<file path="config.mk">
export PLATFORM = ihp-sg13g2
export DESIGN_NAME = interrupt_controller
export DESIGN_NICKNAME = d
export VERILOG_FILES = /design/src/rtl/interrupt_controller.sv
export SDC_FILE = /design/constraint.sdc
export NUM_CORES = 1
export LEC_CHECK = 0
export BUFFER_PORTS_ARGS = -buffer_cell sg13g2_buf_1
export CORE_MARGIN = 20
export CORE_UTILIZATION = 40
export DETAILED_ROUTE_END_ITERATION = 10
export HOLD_SLACK_MARGIN = 0.12
export PLACE_DENSITY = 0.7
export SLEW_MARGIN = 25
export SYNTH_ARGS = -nofsm -noshare
export SYNTH_HDL_FRONTEND = slang
export SYNTH_SLANG_ARGS = --single-unit
</file>
<file path="constraint.sdc">
create_clock -name clk -period 1.55 [get_ports clk]
set_input_delay 0.0775 -clock clk [delete_from_list [all_inputs] [get_ports clk]]
set_output_delay 0.0775 -clock clk [all_outputs]
set_load 0.005 [all_outputs]
</file>
<file path="src/rtl/interrupt_controller.sv">
// rtl/interrupt_controller.sv - fixed-priority interrupt controller with CPU ack/done handshake
module interrupt_controller #(
   parameter int NUM_SRC = 4,
   parameter int VEC_W   = 2
) (
   input  logic               clk,
   input  logic               rst_n,
   input  logic [NUM_SRC-1:0] int_request,
   input  logic [NUM_SRC-1:0] int_enable,
   input  logic               cpu_ack,
   input  logic               cpu_done,
   output logic               cpu_irq,
   output logic [VEC_W-1:0]   int_vector,
   output logic [NUM_SRC-1:0] int_handled,
   output logic               busy,
   output logic [7:0]         irq_count
);

   typedef enum logic [1:0] {S_IDLE, S_REQUEST, S_SERVICE, S_CLEAR} state_t;

   state_t             r_state;
   logic [NUM_SRC-1:0] r_req_meta;
   logic [NUM_SRC-1:0] r_req_s;
   logic               r_irq;
   logic [VEC_W-1:0]   r_vec;
   logic [NUM_SRC-1:0] r_handled;
   logic [7:0]         r_count;

   logic [NUM_SRC-1:0] w_elig;
   logic [VEC_W-1:0]   w_win;

   always_ff @(posedge clk or negedge rst_n) begin
      if (!rst_n) begin
         r_req_meta <= '0;
         r_req_s    <= '0;
      end else begin
         r_req_meta <= int_request;
         r_req_s    <= r_req_meta;
      end
   end

   assign w_elig = r_req_s & int_enable;

   // Scan from the top down so the lowest set index is the last writer and wins.
   always_comb begin
      w_win = '0;
      for (int i = NUM_SRC - 1; i >= 0; i--) begin
         if (w_elig[i]) w_win = VEC_W'(i);
      end
   end

   always_ff @(posedge clk or negedge rst_n) begin
      if (!rst_n) begin
         r_state   <= S_IDLE;
         r_irq     <= 1'b0;
         r_vec     <= '0;
         r_handled <= '0;
         r_count   <= '0;
      end else begin
         case (r_state)
            S_IDLE: begin
               if (|w_elig) begin
                  r_state <= S_REQUEST;
                  r_vec   <= w_win;
                  r_irq   <= 1'b1;
               end
            end
            S_REQUEST: begin
               if (cpu_ack) begin
                  r_state <= S_SERVICE;
                  r_irq   <= 1'b0;
               end
            end
            S_SERVICE: begin
               if (cpu_done) begin
                  r_state   <= S_CLEAR;
                  r_handled <= NUM_SRC'(1) << r_vec;
               end
            end
            S_CLEAR: begin
               // Hold the acknowledge until the handler has withdrawn its request.
               if (!r_req_s[r_vec]) begin
                  r_state   <= S_IDLE;
                  r_handled <= '0;
                  r_count   <= r_count + 8'd1;
               end
            end
            default: r_state <= S_IDLE;
         endcase
      end
   end

   assign cpu_irq     = r_irq;
   assign int_vector  = r_vec;
   assign int_handled = r_handled;
   assign busy        = (r_state != S_IDLE);
   assign irq_count   = r_count;

endmodule

</file>
==> results.py, run 1 <==
metrics = {
    "route": {
        "ant_nets": 0,
        "drt_iter0_markers": 40,
        "via_per_inst": 5.42,
        "drc": 0,
        "first_pass_iters": 3,
        "wl_per_cell_um": 23.6,
        "vias": 688,
        "drt-total-wl_mm": 2.99,
    },
    "logic_synthesis": {
        "ys_ff_latch": 25,
        "yosysSeqAreaShare": 0.663,
        "avgSynthCellArea_sq_um": 22.5,
        "synth_fp_nets": 94,
        "syn_inst": 82,
        "syn_area_sq_um": 1850,
        "synthDistinctLibCells": 21,
        "yosysWarnings": 1,
    },
    "pwr": {
        "combinationalPowerShare": 0.208,
        "seqPwrFrac": 0.678,
        "swShare": 0.236,
        "p_int_w": 0.00136,
        "power_density_nw_per_um2": 798,
        "p_switching_w": 0.000420,
        "leakagePower_nw": 142,
        "vdd_drop_max_v": 0.00514,
        "clkPwrFrac": 0.114,
    },
    "timing": {
        "drv_fanout": 0,
        "timing.fmax_ghz": 0.818,
        "period_share": 0.789,
        "fin_skew_ns": 0.0104,
        "max_slew_margin": 0.913,
        "fin_crit_ns": 1.22,
        "worst_slew_pin_slew_ns": 0.219,
        "tns_ns": 0,
        "setup_viol": 0,
        "rsz0062_at_grt": "no",
        "maxSlewViolCount": 0,
        "finalHoldViolCount": 0,
    },
    "hold_path": {
        "hold_class": "primary input to flip-flop",
    },
    "worst_setup_path": {
        "rrSetupSlack_ns": 0.33,
        "critPathLaunchType": "flip-flop",
        "end_kind": "flip-flop",
        "critPathMaxFanout": 8,
        "cp.required_ns": 1.64,
        "path_class": "flip-flop to flip-flop",
        "worstPathArrival_ns": 1.32,
    },
    "clock_network": {
        "root_buffer": "buf_2",
        "cts_tree": "done",
        "cts_made_buffers": 5,
        "cts_buffer_depth": 2,
        "cts_max_level": 2,
        "clk_pin_slew_ns": 0.07,
        "post-cts-setup-buffers": 0,
        "numClockSinks": 25,
        "clk_latency_ns": 0.20,
    },
    "floorplan": {
        "die_h_um": 108,
        "fp.dieW_um": 108,
        "num_rows": 17,
        "initial_core_util": 0.425,
        "nWellTaps": 0,
        "die_area_sq_um": 11700,
        "num_io_pins": 28,
        "core_area_sq_um": 4350,
    },
    "cells_and_area": {
        "design_area_sq_um": 2230,
        "final_common_cell": "buf_1",
        "syn2layout_area_growth_pct": 20.7,
        "final_core_util": 0.513,
        "drive_gt1_frac": 0.0472,
        "diodes": 0,
        "fin_cells": 127,
        "final_cell_mix": "buf_1 (32), dfrbpq_1 (25), nand2_1 (9)",
        "fin_nets": 138,
    },
    "placed_design": {
        "hpwl_mm": 2.35,
        "place_area_sq_um": 2070,
        "io_buffers": 27,
        "gp_congestion": 0.507,
        "dp_cells": 113,
    },
    "global_routing": {
        "grt_antenna_before_repair": 0,
        "grt_pass1_vias": 750,
        "grt_pass1_wl_mm": 4.86,
        "gr-usage-all-layers": 0.0402,
        "gr-total-overflow": 0,
        "grt_max_degree": 9,
    },
    "flow_run": {
        "maxCapViolCount": 0,
    },
    "outcome": {
        "status": "finished clean",
    },
}
==> synth_stat cells <==
cell type | number | area, sq um
nor3_2 | 1 | 16.3
and2_1 | 2 | 18.1
and4_1 | 1 | 14.5
xnor2_1 | 7 | 102
inv_1 | 5 | 27.2
nand4_1 | 2 | 21.8
nor2_1 | 2 | 14.5
buf_2 | 1 | 9.07
nand2_1 | 9 | 65.3
nand2b_1 | 1 | 9.07
mux2_1 | 1 | 18.1
a21o_1 | 3 | 38.1
nor2b_1 | 1 | 9.07
a22oi_1 | 3 | 32.5
dfrbpq_1 | 25 | 1220
o21ai_1 | 5 | 45.4
a21oi_1 | 3 | 27.2
xor2_1 | 1 | 14.5
mux4_1 | 2 | 76.2
nand3_1 | 5 | 45.4
nor3_1 | 2 | 18.1
==> cell type report <==
class | instances | area, sq um
clock buffer | 5 | 45.4
fill | 247 | 2120
inverter | 5 | 27.2
timing repair buffer | 38 | 330
sequential | 25 | 1220
multi-input combinational | 51 | 586
clock inverter | 3 | 16.3
==> state kept, by name, summed over array words and instances (netlist names) <==
| register | cells |
|---|---|
| irq_count | 8 |
| int_handled | 4 |
| r_req_meta | 4 |
| r_req_s | 4 |
| int_vector | 2 |
| r_state | 2 |
| cpu_irq | 1 |
==> per-stage QoR <==
step / setup WS [ns] / hold WS, ns / total power (W)
2_1_floorplan: 0.471 / 0.110 / 0.00143
3_3_place_gp: 0.401 / 0.161 / 0.00158
3_5_place_dp: 0.331 / 0.162 / 0.00159
4_1_cts: 0.325 / 0.132 / 0.00180
5_1_grt: 0.256 / 0.158 / 0.00188
6_report: 0.327 / 0.148 / 0.00178
==> layer usage <==
layer / wire, um / GRT usage / vias up
Metal3: 1300 / 0.0596 / 8
Metal5: 0 / 0 / -
Metal4: 23 / 0 / 0
Metal2: 1680 / 0.107 / 286
Metal1: - / - / 394
==> critical path: stages, from the launching register on <==
cell and delay (ns):
dfrbpq_1 0.26, mux4_1 0.30, nor3_2 0.10, buf_1 0.19, nand4_1 0.16, xnor2_1 0.11
==> worst paths after layout <==
path | startpoint | cells past startpoint | end
max | int_vector[1] | 5 | irq_count[3]
max reg2reg | int_vector[1] | 5 | irq_count[3]
min | int_enable[0] | 3 | int_vector[0]
min reg2reg | r_req_meta[2] | 0 | r_req_s[2]
min in group asynchronous | rst_n | 2 | irq_count[1]
max in group asynchronous | rst_n | 4 | int_handled[0]
==> power groups by stage <==
| stage | combinational, W | sequential, W | clock [W] |
|---|---|---|---|
| global route | 0.000417 | 0.00123 | 0.000233 |
| global placement | 0.000356 | 0.00122 | 0 |
| floorplan | 0.000239 | 0.00120 | 0 |
| finish | 0.000370 | 0.00121 | 0.000203 |
| CTS | 0.000376 | 0.00121 | 0.000214 |
| detailed placement | 0.000365 | 0.00123 | 0 |
==> kinds of logic (layout without fill, tap and decap cells) <==
logic type	count (synthesis)	in the layout	share of synthesized area
AO/OA/AOI/OAI	14	14	0.0775
XOR/XNOR	8	8	0.0629
multiplexers	3	3	0.0511
AND/OR/NAND/NOR	26	26	0.126
flip-flops	25	25	0.663
buffers and inverters	6	51	0.0196
==> timing repair <==
item / 4_1_cts / 5_1_grt
endpoints found under the setup margin: 0 / 0
gates resized for setup: 0 / 0
hold buffers: 6 / 0
endpoints found under the hold margin: 6 / 0
Note: power is estimated with default switching activity, not from simulation.
==> run 2: changes to the inputs <==
==> constraint.sdc (replaced) <==
create_clock -name clk -period 1.3 [get_ports clk]
set_input_delay 0.065 -clock clk [delete_from_list [all_inputs] [get_ports clk]]
set_output_delay 0.065 -clock clk [all_outputs]
set_load 0.005 [all_outputs]
==> results.py, run 2 (synthesis gave the netlist of run 1 again) <==
metrics = {
    "timing": {
        "maxSlewViolCount": 0,
        "max_slew_margin": 0.911,
        "worst_slew_pin_slew_ns": 0.222,
        "tns_ns": 0,
        "fin_skew_ns": 0.0102,
        "setup_viol": 0,
        "timing.fmax_ghz": 0.846,
        "drv_fanout": 0,
        "whs_ns": 0.141,
        "period_share": 0.909,
        "fin_crit_ns": 1.18,
        "rsz0062_at_grt": "no",
        "finalHoldViolCount": 0,
    },
    "cells_and_area": {
        "multi_input_area_sq_um": 586,
        "drive_gt1_frac": 0.0547,
        "diodes": 0,
        "syn2layout_area_growth_pct": 20.7,
        "largest_reg_flops": 8,
        "final_common_cell": "buf_1",
        "fin_nets": 139,
        "seq_area_sq_um": 1220,
        "final_cell_mix": "buf_1 (33), dfrbpq_1 (25), nand2_1 (9)",
        "num-fill-cells": 242,
    },
    "clock_network": {
        "cts_buffer_depth": 2,
        "cts_resized": 0,
        "clk_latency_ns": 0.20,
        "cts_tree": "done",
        "numClockSinks": 25,
        "cts_max_level": 2,
        "root_buffer": "buf_2",
        "cts_made_buffers": 5,
        "clk_pin_slew_ns": 0.07,
    },
    "floorplan": {
        "nWellTaps": 0,
        "initial_core_util": 0.425,
        "die_h_um": 108,
        "num_io_pins": 28,
        "die_area_sq_um": 11700,
        "fp.dieW_um": 108,
        "num_rows": 17,
        "core_area_sq_um": 4350,
    },
    "hold_path": {
        "worstHoldPathCells": 3,
        "hold_class": "primary input to flip-flop",
    },
    "worst_setup_path": {
        "cp.required_ns": 1.39,
        "path_class": "flip-flop to flip-flop",
        "cp_slowest_cell": "mux4_1",
        "ff2ff_path_depth": 5,
        "critPathLaunchType": "flip-flop",
        "critPathMaxStageDelay_ns": 0.29,
        "worstPathArrival_ns": 1.27,
        "critPathMaxFanout": 5,
        "end_kind": "flip-flop",
        "crit_chain": "mux4_1, nor3_2, buf_2, nand4_1, xnor2_1",
    },
    "placed_design": {
        "io_buffers": 27,
        "gp_congestion": 0.507,
        "hpwl_mm": 2.31,
    },
    "flow_run": {
        "maxCapViolCount": 0,
    },
    "pwr": {
        "leakagePower_nw": 144,
        "vdd_drop_max_v": 0.00837,
        "power_density_nw_per_um2": 960,
    },
    "route": {
        "ant_nets": 0,
        "drt_iter0_markers": 41,
        "drc": 0,
        "first_pass_iters": 4,
        "drt-total-wl_mm": 2.97,
        "vias": 711,
        "wl_per_cell_um": 23.2,
        "via_per_inst": 5.55,
    },
    "global_routing": {
        "grt_pass1_vias": 736,
        "gr-usage-all-layers": 0.0383,
        "grt_pass1_wl_mm": 4.71,
        "grt_antenna_before_repair": 0,
        "gr-total-overflow": 0,
        "grt_max_degree": 9,
    },
    "outcome": {
        "status": "finished clean",
    },
}
## run 2: cell count changes in the layout (fill, tap and decap cells not counted)
cell           before  now
buf_1              32   33
dlygate4sd3_1       6    5
buf_2               5    6
## run 2: what timing repair did
action	4_1_cts	5_1_grt
hold buffers	5	0
setup endpoints to repair	0	1
setup buffers	0	3
hold endpoints to repair	5	0
## run 2: critical path, delay by kind of cell (launching register included)
family | cells | cell delay [ns]
flip-flops | 1 | 0.26
XOR/XNOR | 1 | 0.11
AND/OR/NAND/NOR | 2 | 0.27
buffers and inverters | 1 | 0.14
multiplexers | 1 | 0.29
## run 2: where the power goes
part / internal [W] / switching, W / total, W
Clock: 0.0000843 / 0.000156 / 0.000240
Combinational: 0.000248 / 0.000210 / 0.000458
Sequential: 0.00130 / 0.000139 / 0.00144
## run 2: worst paths after layout
check,startpoint,endpoint,slack (ns)
setup / recovery,int_vector[1],irq_count[7],0.12
hold / removal,int_enable[0],int_vector[0],0.14
setup reg to reg,int_vector[1],irq_count[7],0.12
hold reg to reg,r_req_meta[2],r_req_s[2],0.20
max in group asynchronous,rst_n,int_handled[2],0.82
min in group asynchronous,rst_n,irq_count[0],0.19
## run 2: cell type report
cell class | count | share of cell area
Clock buffer | 5 | 0.0203
Clock inverter | 3 | 0.00732
Inverter | 5 | 0.0122
Multi-Input combinational cell | 51 | 0.263
Sequential cell | 25 | 0.549
Timing Repair Buffer | 39 | 0.148
## run 2: metal layers
layer | GRT usage | vias to the layer above | routed length (um)
Metal1 | - | 397 | -
Metal2 | 0.100 | 299 | 1650
Metal3 | 0.0580 | 15 | 1270
Metal4 | 0 | 0 | 57
Metal5 | 0 | - | 0
## run 2: through the flow
stage	total power, W	setup WS (ns)	cells	instance area [sq um]	util
2_1_floorplan	0.00171	0.221	82	1850	-
3_3_place_gp	0.00188	0.129	112	2060	0.474
3_5_place_dp	0.00190	0.0702	112	2060	0.474
4_1_cts	0.00214	0.0350	125	2210	0.507
5_1_grt	0.00225	0.0506	128	2230	0.513
6_report	0.00214	0.118	128	2230	0.513
==> run 3: changes to the inputs <==
--- a/config.mk
+++ b/config.mk
@@ -11,6 +11,7 @@
 export DETAILED_ROUTE_END_ITERATION = 10
 export HOLD_SLACK_MARGIN = 0.12
 export PLACE_DENSITY = 0.7
+export SETUP_SLACK_MARGIN = 0.5
 export SLEW_MARGIN = 25
 export SYNTH_ARGS = -nofsm -noshare
 export SYNTH_HDL_FRONTEND = slang
==> constraint.sdc (replaced) <==
create_clock -name clk -period 1.3 [get_ports clk]
set_input_delay 0.39 -clock clk [delete_from_list [all_inputs] [get_ports clk]]
set_output_delay 0.39 -clock clk [all_outputs]
set_load 0.005 [all_outputs]
==> results.py, run 3 (synthesis gave the netlist of run 1 again) <==
metrics = {
    "cells_and_area": {
        "num-fill-cells": 233,
        "final_cell_mix": "buf_1 (42), buf_2 (26), dfrbpq_1 (13)",
        "syn2layout_area_growth_pct": 36.7,
        "fin_nets": 167,
        "diodes": 0,
        "final_common_cell": "buf_1",
        "drive_gt1_frac": 0.321,
        "largest_reg_flops": 8,
    },
    "route": {
        "drt_iter0_markers": 69,
        "drt-total-wl_mm": 3.48,
        "first_pass_iters": 4,
        "via_per_inst": 5.33,
        "vias": 832,
        "ant_nets": 0,
        "wl_per_cell_um": 22.3,
        "drc": 0,
    },
    "clock_network": {
        "cts_made_buffers": 5,
        "numClockSinks": 25,
        "cts_buffer_depth": 2,
        "cts_tree": "done",
        "root_buffer": "buf_2",
        "clk_pin_slew_ns": 0.07,
        "cts_max_level": 2,
        "clk_latency_ns": 0.19,
    },
    "worst_setup_path": {
        "crit_buf_inv": 1,
        "path_delay_family": "multiplexers",
        "critPathLaunchType": "flip-flop",
        "critPathMaxFanout": 8,
        "end_kind": "flip-flop",
        "path_class": "flip-flop to flip-flop",
        "crit_chain": "mux4_1, nor3_2, buf_8, nand4_1, xnor2_1",
        "worstPathArrival_ns": 1.10,
        "cp.required_ns": 1.38,
        "cp_slowest_cell": "mux4_1",
        "critPathMaxStageDelay_ns": 0.25,
    },
    "floorplan": {
        "core_area_sq_um": 4350,
        "fp.dieW_um": 108,
        "initial_core_util": 0.425,
        "nWellTaps": 0,
        "num_rows": 17,
        "num_io_pins": 28,
        "die_area_sq_um": 11700,
        "die_h_um": 108,
    },
    "timing": {
        "setup_viol": 0,
        "whs_ns": 0.197,
        "max_slew_margin": 0.915,
        "rsz0062_at_grt": "yes",
        "period_share": 0.785,
        "worst_slew_pin_slew_ns": 0.213,
        "fin_skew_ns": 0.00452,
        "maxSlewViolCount": 0,
        "timing.fmax_ghz": 0.979,
        "finalHoldViolCount": 0,
        "tns_ns": 0,
        "drv_fanout": 0,
        "fin_crit_ns": 1.02,
    },
    "outcome": {
        "status": "finished clean",
    },
    "hold_path": {
        "hold_class": "flip-flop to flip-flop",
    },
    "placed_design": {
        "gp_congestion": 0.507,
        "hpwl_mm": 2.39,
        "io_buffers": 27,
    },
    "global_routing": {
        "grt_max_degree": 9,
        "grt_pass1_wl_mm": 5.45,
        "grt_pass1_vias": 861,
        "gr-usage-all-layers": 0.0455,
        "grt_antenna_before_repair": 0,
        "gr-total-overflow": 0,
    },
    "pwr": {
        "power_density_nw_per_um2": 978,
        "leakagePower_nw": 130,
        "vdd_drop_max_v": 0.0122,
    },
    "flow_run": {
        "maxCapViolCount": 0,
    },
}
run 3: cell count changes in the layout (fill, tap and decap cells not counted), moves of 3 or more:
cell / delta
buf_2: +20
dfrbpq_1: -12
dfrbpq_2: +12
buf_1: +9
dlygate4sd3_1: -5
nand2_1: -4
nand2_2: +4
buf_8: +3
run 3: path summary, 6_finish.rpt:
path,end,depth (start not counted),startpoint,slack [ns]
max in group asynchronous,irq_count[7],2,rst_n,0.58
hold / removal,r_req_s[0],0,r_req_meta[0],0.20
setup / recovery,irq_count[3],5,int_vector[1],0.28
setup reg to reg,irq_count[3],5,int_vector[1],0.28
min in group asynchronous,irq_count[0],1,rst_n,0.53
hold reg to reg,r_req_s[0],0,r_req_meta[0],0.20
run 3: per-stage QoR:
stage / util / instance area (sq um) / setup slack [ns] / power (W) / std cells
3_3_place_gp: 0.480 / 2090 / 0.198 / 0.00188 / 112
2_1_floorplan: - / 1850 / 0.261 / 0.00171 / 82
5_1_grt: 0.581 / 2530 / 0.232 / 0.00260 / 156
4_1_cts: 0.564 / 2450 / 0.281 / 0.00240 / 149
6_report: 0.581 / 2530 / 0.279 / 0.00247 / 156
3_5_place_dp: 0.480 / 2090 / 0.150 / 0.00191 / 112
run 3: metal layers:
| metal | wire length (um) | track usage |
|---|---|---|
| Metal2 | 1900 | 0.118 |
| Metal3 | 1450 | 0.0703 |
| Metal4 | 131 | 0 |
| Metal5 | 0 | 0 |
run 3: timing repair:
| action | 4_1_cts | 5_1_grt |
|---|---|---|
| gates resized for setup | 32 | 5 |
| pin swaps | 6 | 1 |
| setup buffers | 29 | 7 |
| endpoints found under the setup margin | 32 | 33 |
| hold buffers | 0 | 0 |
run 3: final cells by class:
cell class	instances	area, sq um	area share
clock inverter	3	16.3	0.00647
clock buffer	5	45.4	0.0180
sequential	25	1250	0.494
multi-input combinational	51	608	0.241
inverter	5	29.0	0.0115
timing repair buffer	67	581	0.230
run 3: where the power goes:
part / internal (W) / switching (W) / total, W
clock network: 0.0000841 / 0.000150 / 0.000234
registers: 0.00133 / 0.0000772 / 0.00141
logic: 0.000455 / 0.000374 / 0.000829
total: 0.00187 / 0.000601 / 0.00247
run 3: worst reg2reg max path: stages, from the launching register on:
cell,delay [ns]
dfrbpq_2,0.22
mux4_1,0.25
nor3_2,0.10
buf_8,0.11
nand4_1,0.11
xnor2_1,0.11
